<file path="src/rtl/wb_port_arbiter.sv">
// Register-file write-port owner: merges in-order ALU writebacks with buffered
// out-of-order MDU results and tracks outstanding MDU destinations for hazards.
module wb_port_arbiter #(
   parameter int DEPTH = 2,
   parameter int XLEN  = 64
) (
   input  logic                     clk,
   input  logic                     reset,
   input  logic                     alu_wb_en,
   input  logic [4:0]               alu_rd,
   input  logic [XLEN-1:0]          alu_wb_data,
   input  logic                     issue_valid,
   input  logic [4:0]               issue_rd,
   input  logic                     mdu_valid,
   input  logic [4:0]               mdu_rd,
   input  logic [XLEN-1:0]          mdu_data,
   output logic                     mdu_ready,
   output logic                     reg_write,
   output logic [4:0]               rd,
   output logic [XLEN-1:0]          write_data,
   output logic [31:0]              pending_mask,
   output logic [$clog2(DEPTH):0]   fifo_count
);
   localparam int AW    = $clog2(DEPTH);
   localparam int CNT_W = AW + 1;

   logic [4:0]      r_q_rd   [DEPTH];
   logic [XLEN-1:0] r_q_data [DEPTH];
   logic [AW-1:0]   r_wr_ptr, r_rd_ptr;
   logic [CNT_W-1:0] r_count;
   logic            r_reg_write;
   logic [4:0]      r_rd;
   logic [XLEN-1:0] r_write_data;
   logic [31:0]     r_mask;

   logic            w_push, w_pop, w_sel;
   logic [4:0]      w_sel_rd;
   logic [XLEN-1:0] w_sel_data;
   logic [31:0]     w_set, w_clr;

   // Ready looks at the count only: a full FIFO never takes credit for a same-cycle pop.
   assign mdu_ready = (r_count < CNT_W'(DEPTH));
   assign w_push    = mdu_valid && mdu_ready;
   assign w_pop     = !alu_wb_en && (r_count != '0);

   always_comb begin
      w_sel      = 1'b0;
      w_sel_rd   = '0;
      w_sel_data = '0;
      if (alu_wb_en) begin
         w_sel      = 1'b1;
         w_sel_rd   = alu_rd;
         w_sel_data = alu_wb_data;
      end else if (w_pop) begin
         w_sel      = 1'b1;
         w_sel_rd   = r_q_rd[r_rd_ptr];
         w_sel_data = r_q_data[r_rd_ptr];
      end
   end

   always_comb begin
      w_set = '0;
      w_clr = '0;
      if (issue_valid && issue_rd != 5'd0)
         w_set[issue_rd] = 1'b1;
      if (w_pop && r_q_rd[r_rd_ptr] != 5'd0)
         w_clr[r_q_rd[r_rd_ptr]] = 1'b1;
   end

   always_ff @(posedge clk) begin
      if (w_push) begin
         r_q_rd[r_wr_ptr]   <= mdu_rd;
         r_q_data[r_wr_ptr] <= mdu_data;
      end
   end

   always_ff @(posedge clk or posedge reset) begin
      if (reset) begin
         r_wr_ptr     <= '0;
         r_rd_ptr     <= '0;
         r_count      <= '0;
         r_reg_write  <= 1'b0;
         r_rd         <= '0;
         r_write_data <= '0;
         r_mask       <= '0;
      end else begin
         if (w_push) r_wr_ptr <= r_wr_ptr + AW'(1);
         if (w_pop)  r_rd_ptr <= r_rd_ptr + AW'(1);
         case ({w_push, w_pop})
            2'b10:   r_count <= r_count + CNT_W'(1);
            2'b01:   r_count <= r_count - CNT_W'(1);
            default: r_count <= r_count;
         endcase
         r_reg_write <= w_sel && (w_sel_rd != 5'd0);
         if (w_sel) begin
            r_rd         <= w_sel_rd;
            r_write_data <= w_sel_data;
         end
         // Set after clear so a freshly issued op keeps its reservation.
         r_mask <= (r_mask & ~w_clr) | w_set;
      end
   end

   assign reg_write    = r_reg_write;
   assign rd           = r_rd;
   assign write_data   = r_write_data;
   assign pending_mask = r_mask;
   assign fifo_count   = r_count;
endmodule

</file>
<file path="config.mk">
export PLATFORM = ihp-sg13g2
export DESIGN_NAME = wb_port_arbiter
export DESIGN_NICKNAME = d
export VERILOG_FILES = /design/src/rtl/wb_port_arbiter.sv
export SDC_FILE = /design/constraint.sdc
export NUM_CORES = 1
export LEC_CHECK = 0
export BUFFER_PORTS_ARGS = -buffer_cell sg13g2_buf_2
export CORE_MARGIN = 20
export CORE_UTILIZATION = 40
export CTS_CLUSTER_DIAMETER = 100
export DETAILED_ROUTE_END_ITERATION = 10
export SLEW_MARGIN = 0
export SYNTH_ARGS = -nofsm -noshare
export SYNTH_HDL_FRONTEND = slang
export SYNTH_SLANG_ARGS = --single-unit
</file>
<file path="constraint.sdc">
create_clock -name clk -period 4.11 [get_ports clk]
set_input_delay 0.411 -clock clk [delete_from_list [all_inputs] [get_ports clk]]
set_output_delay 0.411 -clock clk [all_outputs]
set_load 0.005 [all_outputs]
</file>
# [Yosys cells after proc, flatten, opt, wreduce, memory -nomap -nowiden]
# Memories as Yosys holds them, arrays and structs flattened.
# Index checks and enable logic that the tools add are counted.
[word_totals] ff_bits=106 ramBits=138 input_bits=148 output_inout_bits=105 elab_cells=51 mem_count=2
[memory_table] memory="r_q_data" depth=2 width=64 rd=1 rd_clocked_by_memory_dff=0 wr=1 line="28" text="logic [XLEN-1:0] r_q_data [DEPTH];"
[memory_table] memory="r_q_rd" depth=2 width=5 rd=1 rd_clocked_by_memory_dff=0 wr=1 line="27" text="logic [4:0] r_q_rd [DEPTH];"
[classes] n_addsub=4 magnitude_cmp=5 n_eq_ne=2 muxes=15 bitwise=3 reduce_logical=13
[ops] cell="$mux 64" n=2
[ops] cell="$mux 32" n=2
[ops] cell="$and 32x32->32" n=1
[ops] cell="$not 32->32" n=1
[ops] cell="$or 32x32->32" n=1
[ops] cell="$reduce_bool 5->1" n=3
[ops] cell="$lt 5x6->1 const B" n=2
[ops] cell="$demux 1 s5" n=2
[ops] cell="$ge 5x1->1 const B" n=2
[ops] cell="$mux 5" n=2
[ops] cell="$logic_and 1x1->1" n=7
[ops] cell="$mux 1" n=6
[ops] cell="$pmux 2 s2" n=1
[ops] cell="$reduce_bool 2->1" n=2
[ops] cell="$add 1x1->1 const B" n=2
[ops] cell="$add 2x1->2 const B" n=1
[ops] cell="$eq 2x1->1 const B" n=1
[ops] cell="$eq 2x2->1 const B" n=1
[ops] cell="$lt 2x2->1 const B" n=1
[ops] cell="$sub 2x1->2 const B" n=1
[ops] cell="$logic_not 1->1" n=1

# [Longest topological paths before layout]
# Gate-level depths: netlist of the first run.
# An unclocked memory read counts as a cell.
[depth] depth_word=9 depth_mapped=7

# [Worst setup path after synthesis of the first run]
# No wires, ideal clock.
[synth_path] path_kind="input to register" start="input alu_wb_en" end="register r_write_data[46], in the netlist write_data[46]" setup_ps=122 arrival_time_ps=989 t_required_ps=3988 setup_slack_ps=2999 path_stages=5 path_cell_list="buf_4 > inv_2 > buf_2 > buf_2 > mux2_1"
[synth_between] elab_chain_len=4 elab_cells_between_ends=6
[synth_lines] element="from (decl)" line="9" text="input logic alu_wb_en,"
[synth_lines] element="$logic_not 1->1" line="44" text="assign w_pop = !alu_wb_en && (r_count != '0);"
[synth_lines] element="$logic_and 1x1->1" line="44"
[synth_lines] element="$mux 64 / $mux 1 (equally long branches)" line="54" text="end else if (w_pop) begin"
[synth_lines] element="$mux 64 / $mux 1 (equally long branches)" line="50" text="if (alu_wb_en) begin"
[synth_lines] element="to (signal assigned)" line="97" text="r_write_data <= w_sel_data;"
[synth_lines] element="to (decl)" line="33" text="logic [XLEN-1:0] r_write_data;"
# Several ways; a longest one is shown, not always the timed one.
# A chain may end at the register's enable or synchronous reset.

# [Worst setup path after layout of the first run]
[layout_path] start="register r_count[1], in the netlist fifo_count[1]" end="register r_write_data[31], in the netlist write_data[31]"
[layout_between] elab_chain_len=4 elab_cells_between_ends=6
[layout_lines] element="from (decl)" line="30" text="logic [CNT_W-1:0] r_count;"
[layout_lines] element="from (signal assigned)" line="90" text="2'b10: r_count <= r_count + CNT_W'(1);"
[layout_lines] element="from (signal assigned)" line="91" text="2'b01: r_count <= r_count - CNT_W'(1);"
[layout_lines] element="from (signal assigned)" line="92" text="default: r_count <= r_count;"
[layout_lines] element="$reduce_bool 2->1 (*)" line="44"
[layout_lines] element="$logic_and 1x1->1 (*)" line="44"
[layout_lines] element="$mux 64 / $mux 1 (equally long branches)" line="54"
[layout_lines] element="$mux 64 / $mux 1 (equally long branches)" line="50"
# Every way passes the cells marked *; elsewhere a longest branch is shown, timed or not.

==> results of run 1 <==
## worst reg2reg max path, stage delays in order (launching register included)
cell	delay, ns
dfrbpq_1	0.23
nor2_1	0.36
buf_1	0.26
buf_1	0.17
buf_1	0.14
buf_1	0.14
buf_1	0.19
nand2_1	0.09
o21ai_1	0.06
mux2_1	0.12
## kinds of logic (layout without fill, tap and decap cells)
| family | count (synthesis) | after routing | share of synthesized area (%) |
|---|---|---|---|
| flip-flops | 243 | 243 | 57.8 |
| AO/OA/AOI/OAI | 217 | 217 | 9.90 |
| AND/OR/NAND/NOR | 210 | 210 | 8.56 |
| multiplexers | 205 | 205 | 18.1 |
| buffers and inverters | 101 | 421 | 5.43 |
| other | 2 | 139 | 0.0705 |
| XOR/XNOR | 2 | 2 | 0.141 |
## metal layers
metal,track usage (%),vias up
Metal3,12.9,86
Metal5,0,-
Metal2,17.7,3588
Metal4,0.0301,0
Metal1,-,4373
## area by class of cell
cell class,instances,area share (%)
sequential,243,47.0
multi-input combinational,634,29.8
timing repair buffer,351,11.9
clock buffer,42,6.75
tie,139,3.98
inverter,28,0.616
## registers in the layout, indices dropped and copies added, names as in the netlist
signal        cells
fifo_count        2
r_q_data        128
rd                5
reg_write         1
write_data       64
r_q_rd           10
r_rd_ptr          1
r_wr_ptr          1
pending_mask     31
## cell usage after synthesis, drive strengths merged
cell type / count
and2: 4
nand3: 4
nand4: 2
a22oi: 35
or4: 2
nor3: 6
nand2: 81
dfrbpq: 243
xor2: 1
a21oi: 71
nand2b: 11
buf: 73
nor2b: 73
xnor2: 1
mux2: 205
tielo: 1
nor2: 23
nand3b: 1
tiehi: 1
or2: 3
a21o: 2
o21ai: 109
inv: 28
## where the power goes
part | switching (mW) | total [mW] | internal [mW]
clock network | 0.696 | 2.02 | 1.32
logic | 1.22 | 2.61 | 1.39
registers | 0.375 | 5.05 | 4.68
## per-stage QoR
stage	utilization, %	std cells	power (mW)	hold WS (ns)	area, um^2
5_1_grt	50.1	1437	10.2	0.268	25300
4_1_cts	50.1	1437	9.76	0.273	25300
3_3_place_gp	46.8	1395	7.66	0.289	23600
2_1_floorplan	-	1117	6.96	0.278	21600
3_5_place_dp	46.8	1395	7.71	0.288	23600
6_report	50.1	1437	9.68	0.298	25300
## final timing paths
kind,startpoint,to,slack [ns]
max,fifo_count[1],write_data[31],2.23
min,pending_mask[11],pending_mask[11],0.30
min in group asynchronous,reset,write_data[40],0.65
min reg2reg,pending_mask[11],pending_mask[11],0.30
max in group asynchronous,reset,rd[4],2.82
max reg2reg,fifo_count[1],write_data[31],2.23
==> impl_metrics.ini, run 1 <==
[global_route]
grt_pass1_vias = 8732
antenna_found_initial = 0
grt_pass1_wl_mm = 62.8
grt_overflow = 0
grt_max_degree = 9
track_usage_pct = 7.54

[timing]
rsz0062_at_grt = false
min_period_ns = 1.88
timing.final.crit_share_pct = 45.8
fmax_mhz = 531
drv_fanout = 0
tightest_slew_ns = 0.567
relSlewSlack_pct = 77.4
finalSetupTns_ns = 0
finalWorstSetupSlack_ns = 2.23
final-hold-violation-count = 0
setup_viol = 0
skew_ns = 0.0111
drv_slew = 0

[pwr]
power_leakage_nw = 1750
peakVddDrop_v = 0.00737
powerDensity_mw_per_mm2 = 382

[hold_path]
min_path_cells = 2
hold_class = reg2reg

[yosys]
yosys_warnings = 1
synth_seq_area_share_pct = 57.8
syn_area_mm2 = 0.0206
synth_cell_type_count = 32
netlist_instances = 980
ys_seq_elements = 243
synth_area_leaders = dfrbpq_1 58%, mux2_1 18%, o21ai_1 4.8%
synth_top_area_share_pct = 57.8
yosysTopAreaCell = dfrbpq_1
avgSynthCellArea_um2 = 21.0

[clock_tree]
clk_pin_slew_worst_paths_ns = 0.03
clkLatencyLatePin_ns = 0.29
cts_made_buffers = 40
hold_buffers = 0
cts_setup_buffers = 0
clockBufferDepth = 3
cts.sinks = 243
cts-root-buf = buf_8
cts_htree_levels = 3
cts-resized-gates = 0
cts_tree = done

[floorplan]
ios = 253
dieArea_mm2 = 0.0712
die_x_um = 267
taps = 0
start_util_pct = 40.7
fp-row-count = 59
die_y_um = 267
core_area_mm2 = 0.0505

[drt]
detail-route-antenna-nets = 0
drtPass1Iterations = 4
viasPerCell = 5.60
wl_mm = 41.6
dr.max_layer_used = Metal4
drc = 0
drt_iter0_drc = 289
routedWlPerCell_um = 28.9
dr_wl_metal4_um = 346
wl_metal2_mm = 21.8
metal3_length_mm = 19.4
num_vias = 8047

[critical_path]
critical-path-top-delay-family = buffers and inverters
crit_top_cell = buf_1
crit_buf_inv = 5
criticalPathCategory = reg2reg
crit_required_ns = 4.28
cp.arrival_ns = 2.05
slowest_stage = nor2_1
r2r_cells = 9
start_kind = flip-flop
path_cells = nor2_1 -> buf_1 -> buf_1 -> buf_1 -> buf_1 -> buf_1 -> nand2_1 -> o21ai_1 -> mux2_1
cp.depth = 9
cp_max_fo = 8
end_kind = flip-flop
slowest_delay_ns = 0.36

[finish]
mostFrequentLayoutCells = 251 x buf_2, 243 x dfrbpq_1, 203 x mux2_1, 138 x tiehi, 109 x o21ai_1
ff_latch_area_mm2 = 0.0119
layout-area-overhead-vs-synth_pct = 23.0
multi_input_area_mm2 = 0.00755
antenna_cells = 0
fillers = 2809
layout.nets = 1585
drive_gt1_share_pct = 21.2
final_common_cell = buf_2

[job]
maxCapViolations = 0

[placement]
place_ws_ns = 2.06
hpwl_mm = 33.4
io_buffers = 251
globalplace.congestion = 0.577

[outcome]
status = finished clean
Note: power is estimated with default switching activity, not from simulation.
==> inputs of run 2 (changes only) <==
Clock period 4.11 ns to 1.6 ns, I/O delays scaled along.
==> run 2 against run 1 <==
  * Register-to-register slack got worse by 1.9 ns
  * Via count rose by 2.7%
  * Non-clock buffer count rose by 23
  * Utilization rose by 0.58 points
  * Die area did not move
  * Clock-buffer cell count did not move
  * Critical path depth fell by 5
  * Critical endpoint is now pending_mask[22]
  * Largest power group unchanged
  * Highest routed layer unchanged
==> impl_metrics.ini, run 2 (synthesized netlist as in run 1, its figures left out) <==
[outcome]
status = finished clean

[finish]
ff_latch_area_mm2 = 0.0119
antenna_cells = 0
utilization_pct = 50.7
drive_gt1_share_pct = 22.6
top_register = r_q_data
final_cells = 1460
fillers = 2825
final_common_cell = buf_2
mostFrequentLayoutCells = 268 x buf_2, 243 x dfrbpq_1, 203 x mux2_1, 138 x tiehi, 109 x o21ai_1
final_area_mm2 = 0.0256
layout-area-overhead-vs-synth_pct = 24.5
multi_input_area_mm2 = 0.00755
largest_reg_flops = 128
layout.nets = 1608

[clock_tree]
cts_setup_buffers = 0
cts_made_buffers = 40
cts.sinks = 243
clk_pin_slew_worst_paths_ns = 0.03
cts_htree_levels = 3
clockBufferDepth = 3
cts_tree = done
cts-resized-gates = 0
cts-root-buf = buf_8
hold_buffers = 0
clkLatencyLatePin_ns = 0.29

[pwr]
power_leakage_nw = 1730
powerDensity_mw_per_mm2 = 981
peakVddDrop_v = 0.0148

[timing]
finalWorstSetupSlack_ns = 0.345
drv_fanout = 0
min_period_ns = 1.25
relSlewSlack_pct = 84.8
final-hold-violation-count = 0
rsz0062_at_grt = false
setup_viol = 0
finalSetupTns_ns = 0
fmax_mhz = 797
timing.final.crit_share_pct = 78.4
tightest_slew_ns = 0.382
drv_slew = 0
skew_ns = 0.00800

[placement]
hpwl_mm = 35.0
io_buffers = 251
post_dp_cell_area_mm2 = 0.0239
place_ws_ns = 0.342
globalplace.congestion = 0.571
dp.cells = 1418

[critical_path]
crit_buf_inv = 0
slowest_delay_ns = 0.36
crit_required_ns = 1.76
critical-path-top-delay-family = simple AND/OR/NAND/NOR gates
cp-startpoint = fifo_count[1]
cp.arrival_ns = 1.41
cp_max_fo = 8
r2r_start = fifo_count[1]
criticalPathCategory = reg2reg
slowest_stage = nand3_1
end_kind = flip-flop
start_kind = flip-flop
path_cells = or2_1 -> nand3_1 -> nor2_2 -> o21ai_1

[global_route]
top_usage_layer = Metal2
grt_max_degree = 9
grtUsagemetal2_pct = 18.6
grt_util_metal4_pct = 0
grt_overflow = 0
grt_pass1_vias = 8895
gr-usage-metal3_pct = 13.6
antenna_found_initial = 0
track_usage_pct = 7.92
grt_pass1_wl_mm = 65.5

[floorplan]
core_area_mm2 = 0.0505
taps = 0
fp-row-count = 59
ios = 253
die_x_um = 267
dieArea_mm2 = 0.0712
start_util_pct = 40.7
die_y_um = 267

[drt]
wl_mm = 43.6
routedWlPerCell_um = 29.9
detail-route-antenna-nets = 0
drc = 0
drt_iter0_drc = 323
viasPerCell = 5.66
drtPass1Iterations = 5
num_vias = 8267

[hold_path]
hp-start = alu_rd[2]
hold_class = in2reg

[job]
maxCapViolations = 0
[run 2: cell type report]
class                           count  area share, %
Sequential cell                   243           46.4
Multi-Input combinational cell    634           29.5
Timing Repair Buffer              374           12.9
Clock buffer                       42           6.67
Tie cell                          139           3.94
Inverter                           28          0.616
[run 2: where the power goes]
part	switching [mW]	internal [mW]
clock network	1.80	3.40
registers	1.00	12.0
logic	3.18	3.73
[run 2: worst paths after layout]
kind,cells after the start,to,slack (ns)
setup / recovery,4,pending_mask[22],0.35
hold / removal,3,rd[2],0.05
setup reg to reg,4,pending_mask[22],0.35
hold reg to reg,2,pending_mask[23],0.29
max in group asynchronous,4,write_data[5],0.88
min in group asynchronous,3,write_data[48],0.32
[run 2: metrics by stage]
step | power, mW | hold slack (ns)
6_report | 25.1 | 0.0459
5_1_grt | 26.4 | 0.0192
4_1_cts | 25.3 | 0.0156
3_5_place_dp | 20.0 | 0.284
3_3_place_gp | 19.9 | 0.289
2_1_floorplan | 17.9 | 0.256
[run 2: per-layer routing]
metal,vias to the layer above,routed length [um]
Metal5,-,0
Metal4,0,275
Metal3,61,20600
Metal2,3782,22700
Metal1,4424,-
[run 2: worst min-delay path, stage by stage]
cell     delay, ns
buf_2         0.06
nand2_1       0.04
o21ai_1       0.04
==> inputs of run 3 (changes only) <==
Settings changed: ABC_AREA from default to 1.
Clock period 1.6 ns to 1.1 ns, I/O delays scaled along.
==> run 3 against run 2 <==
  * Clock power rose by 45%
  * Clock-buffer cell count stayed put
  * Sequential share of layout area down 2.5 points
  * Critical path type unchanged
  * Critical endpoint is now write_data[28]
  * Area after synthesis shrank 1.4%
==> impl_metrics.ini, run 3 <==
[finish]
fillers = 2747
layout-area-overhead-vs-synth_pct = 33.5
layout.nets = 2003
top_register = r_q_data
mostFrequentLayoutCells = 368 x nand2_1, 284 x buf_2, 242 x o21ai_1, 242 x dfrbpq_1, 194 x inv_1
final_common_cell = nand2_1
largest_reg_flops = 128
utilization_pct = 54.9
antenna_cells = 0
drive_gt1_share_pct = 21.3

[pwr]
power_frac_seq_pct = 53.0
swShare_pct = 24.9
power_leakage_nw = 1570
p_clk_share_pct = 21.4
p_sw_mw = 8.78
p_comb_share_pct = 25.6
internal-power_mw = 26.5
peakVddDrop_v = 0.0440
powerDensity_mw_per_mm2 = 1300

[critical_path]
cp.arrival_ns = 1.17
end_kind = flip-flop
r2r_cells = 7
cp_max_fo = 8
start_kind = flip-flop
timing.rr.end = write_data[28]
criticalPathCategory = reg2reg
crit_required_ns = 1.25
r2r_start = r_rd_ptr
rrSetupSlack_ns = 0.08

[timing]
skew_ns = 0.00923
relSlewSlack_pct = 90.4
tightest_slew_ns = 0.241
rsz0062_at_grt = false
min_period_ns = 1.02
drv_slew = 0
final-hold-violation-count = 0
finalSetupTns_ns = 0
fmax_mhz = 983
timing.final.crit_share_pct = 92.5
setup_viol = 0
drv_fanout = 0

[floorplan]
start_util_pct = 41.1
taps = 0
fp-row-count = 58
dieArea_mm2 = 0.0704
ios = 253
core_area_mm2 = 0.0494
die_x_um = 265
die_y_um = 265

[drt]
dr_wl_metal4_um = 969
wl_mm = 46.0
dr.max_layer_used = Metal4
num_vias = 9828
viasPerCell = 5.30
drtPass1Iterations = 4
routedWlPerCell_um = 24.8
metal3_length_mm = 21.1
detail-route-antenna-nets = 0
drc = 0
wl_metal2_mm = 23.8
drt_iter0_drc = 448

[yosys]
yosys-top-cells-count = 369 x nand2_1, 243 x dfrbpq_1, 242 x o21ai_1, 195 x inv_1, 52 x a22oi_1
yosys_warnings = 1
ys_seq_elements = 243
avgSynthCellArea_um2 = 15.7
synth_cell_type_count = 28
yosysTopAreaCell = dfrbpq_1
synth_area_leaders = dfrbpq_1 59%, nand2_1 13%, o21ai_1 11%
synth_seq_area_share_pct = 58.6
synth_top_area_share_pct = 58.6
synth_flop_cell = dfrbpq_1
netlist_instances = 1290
yosysMostFrequentCell = nand2_1
syn_area_mm2 = 0.0203

[global_route]
grt_pass1_vias = 10300
track_usage_pct = 8.49
grt_overflow = 0
antenna_found_initial = 0
grt_max_degree = 9
grt_pass1_wl_mm = 69.8

[outcome]
status = finished clean

[placement]
hpwl_mm = 36.0
io_buffers = 251
globalplace.congestion = 0.558

[clock_tree]
clkLatencyLatePin_ns = 0.30
cts_tree = done
cts_htree_levels = 3
cts_made_buffers = 40
cts.sinks = 243
clockBufferDepth = 3
clk_pin_slew_worst_paths_ns = 0.02
cts-root-buf = buf_8

[hold_path]
min_to = r_q_rd[0][0]
min_path_cells = 3
hold_class = in2reg
hp-start = mdu_rd[0]

[job]
maxCapViolations = 0
[run 3: per-stage QoR]
stage          worst slack (ns)  cells  power (mW)  cell area, um^2  hold WS [ns]
4_1_cts                  0.0207   1849        35.4            27000     0.0000661
3_5_place_dp            -0.0451   1758        27.6            24500         0.277
2_1_floorplan             0.196   1427        23.5            21300         0.234
6_report                 0.0825   1855        35.3            27100        0.0200
3_3_place_gp            -0.0247   1758        27.3            24500         0.276
5_1_grt                 0.00136   1855        37.1            27100     -0.000251
[run 3: metal layers]
layer   vias up  global-route usage [%]
Metal2     4409                    20.1
Metal3      136                    14.1
Metal5        -                       0
Metal1     5283                       -
Metal4        0                   0.296
[run 3: kinds of logic (layout without fill, tap and decap cells)]
| logic type | after synthesis | in the layout | share of synthesized area (%) |
|---|---|---|---|
| AOI/OAI and AO/OA | 312 | 312 | 14.5 |
| xor gates and xnor gates | 4 | 4 | 0.286 |
| buffers and inverters | 274 | 702 | 9.24 |
| DFF | 243 | 243 | 58.6 |
| other | 2 | 139 | 0.0715 |
| and+or+nand+nor | 455 | 455 | 17.3 |
[run 3: what timing repair did]
action	CTS	global route
setup endpoints to repair	33	51
pin swaps	1	3
setup buffers	1	4
hold buffers	48	2
gates resized for setup	1	12
endpoints found under the hold margin	66	2
[run 3: layout make-up]
cell class	instances	area, um^2	share of cell area (%)
Inverter	198	1090	4.03
Tie cell	139	1010	3.72
Timing Repair Buffer	462	4860	17.9
Sequential cell	243	11900	43.9
Multi-Input combinational cell	771	6520	24.1
Clock buffer	42	1710	6.31
[run 3: worst max-delay path by stage]
stage / endpoint / slack [ns] / startpoint / depth (start not counted)
2_1_floorplan: write_data[18] / 0.20 / r_rd_ptr / 7
3_3_place_gp: pending_mask[7] / -0.02 / r_rd_ptr / 5
3_5_place_dp: pending_mask[12] / -0.05 / r_rd_ptr / 5
4_1_cts: write_data[21] / 0.02 / fifo_count[1] / 7
5_1_grt: pending_mask[16] / 0.001 / r_rd_ptr / 8
6_report: write_data[28] / 0.08 / r_rd_ptr / 7
[run 3: critical path, cell delays in order, from the launching register on]
cell      delay [ns]
dfrbpq_2        0.23
buf_2           0.12
buf_8           0.10
buf_1           0.13
nand2_1         0.07
o21ai_1         0.07
a22oi_1         0.10
o21ai_1         0.06
[run 3: power by group through the flow]
stage | registers (mW) | clock network, mW | logic [mW]
after floorplan | 18.4 | 0 | 5.05
after detailed placement | 18.8 | 0 | 8.82
final | 18.7 | 7.55 | 9.02
after global placement | 18.7 | 0 | 8.60
after CTS | 18.7 | 7.67 | 8.99
after global routing | 19.0 | 7.94 | 10.2
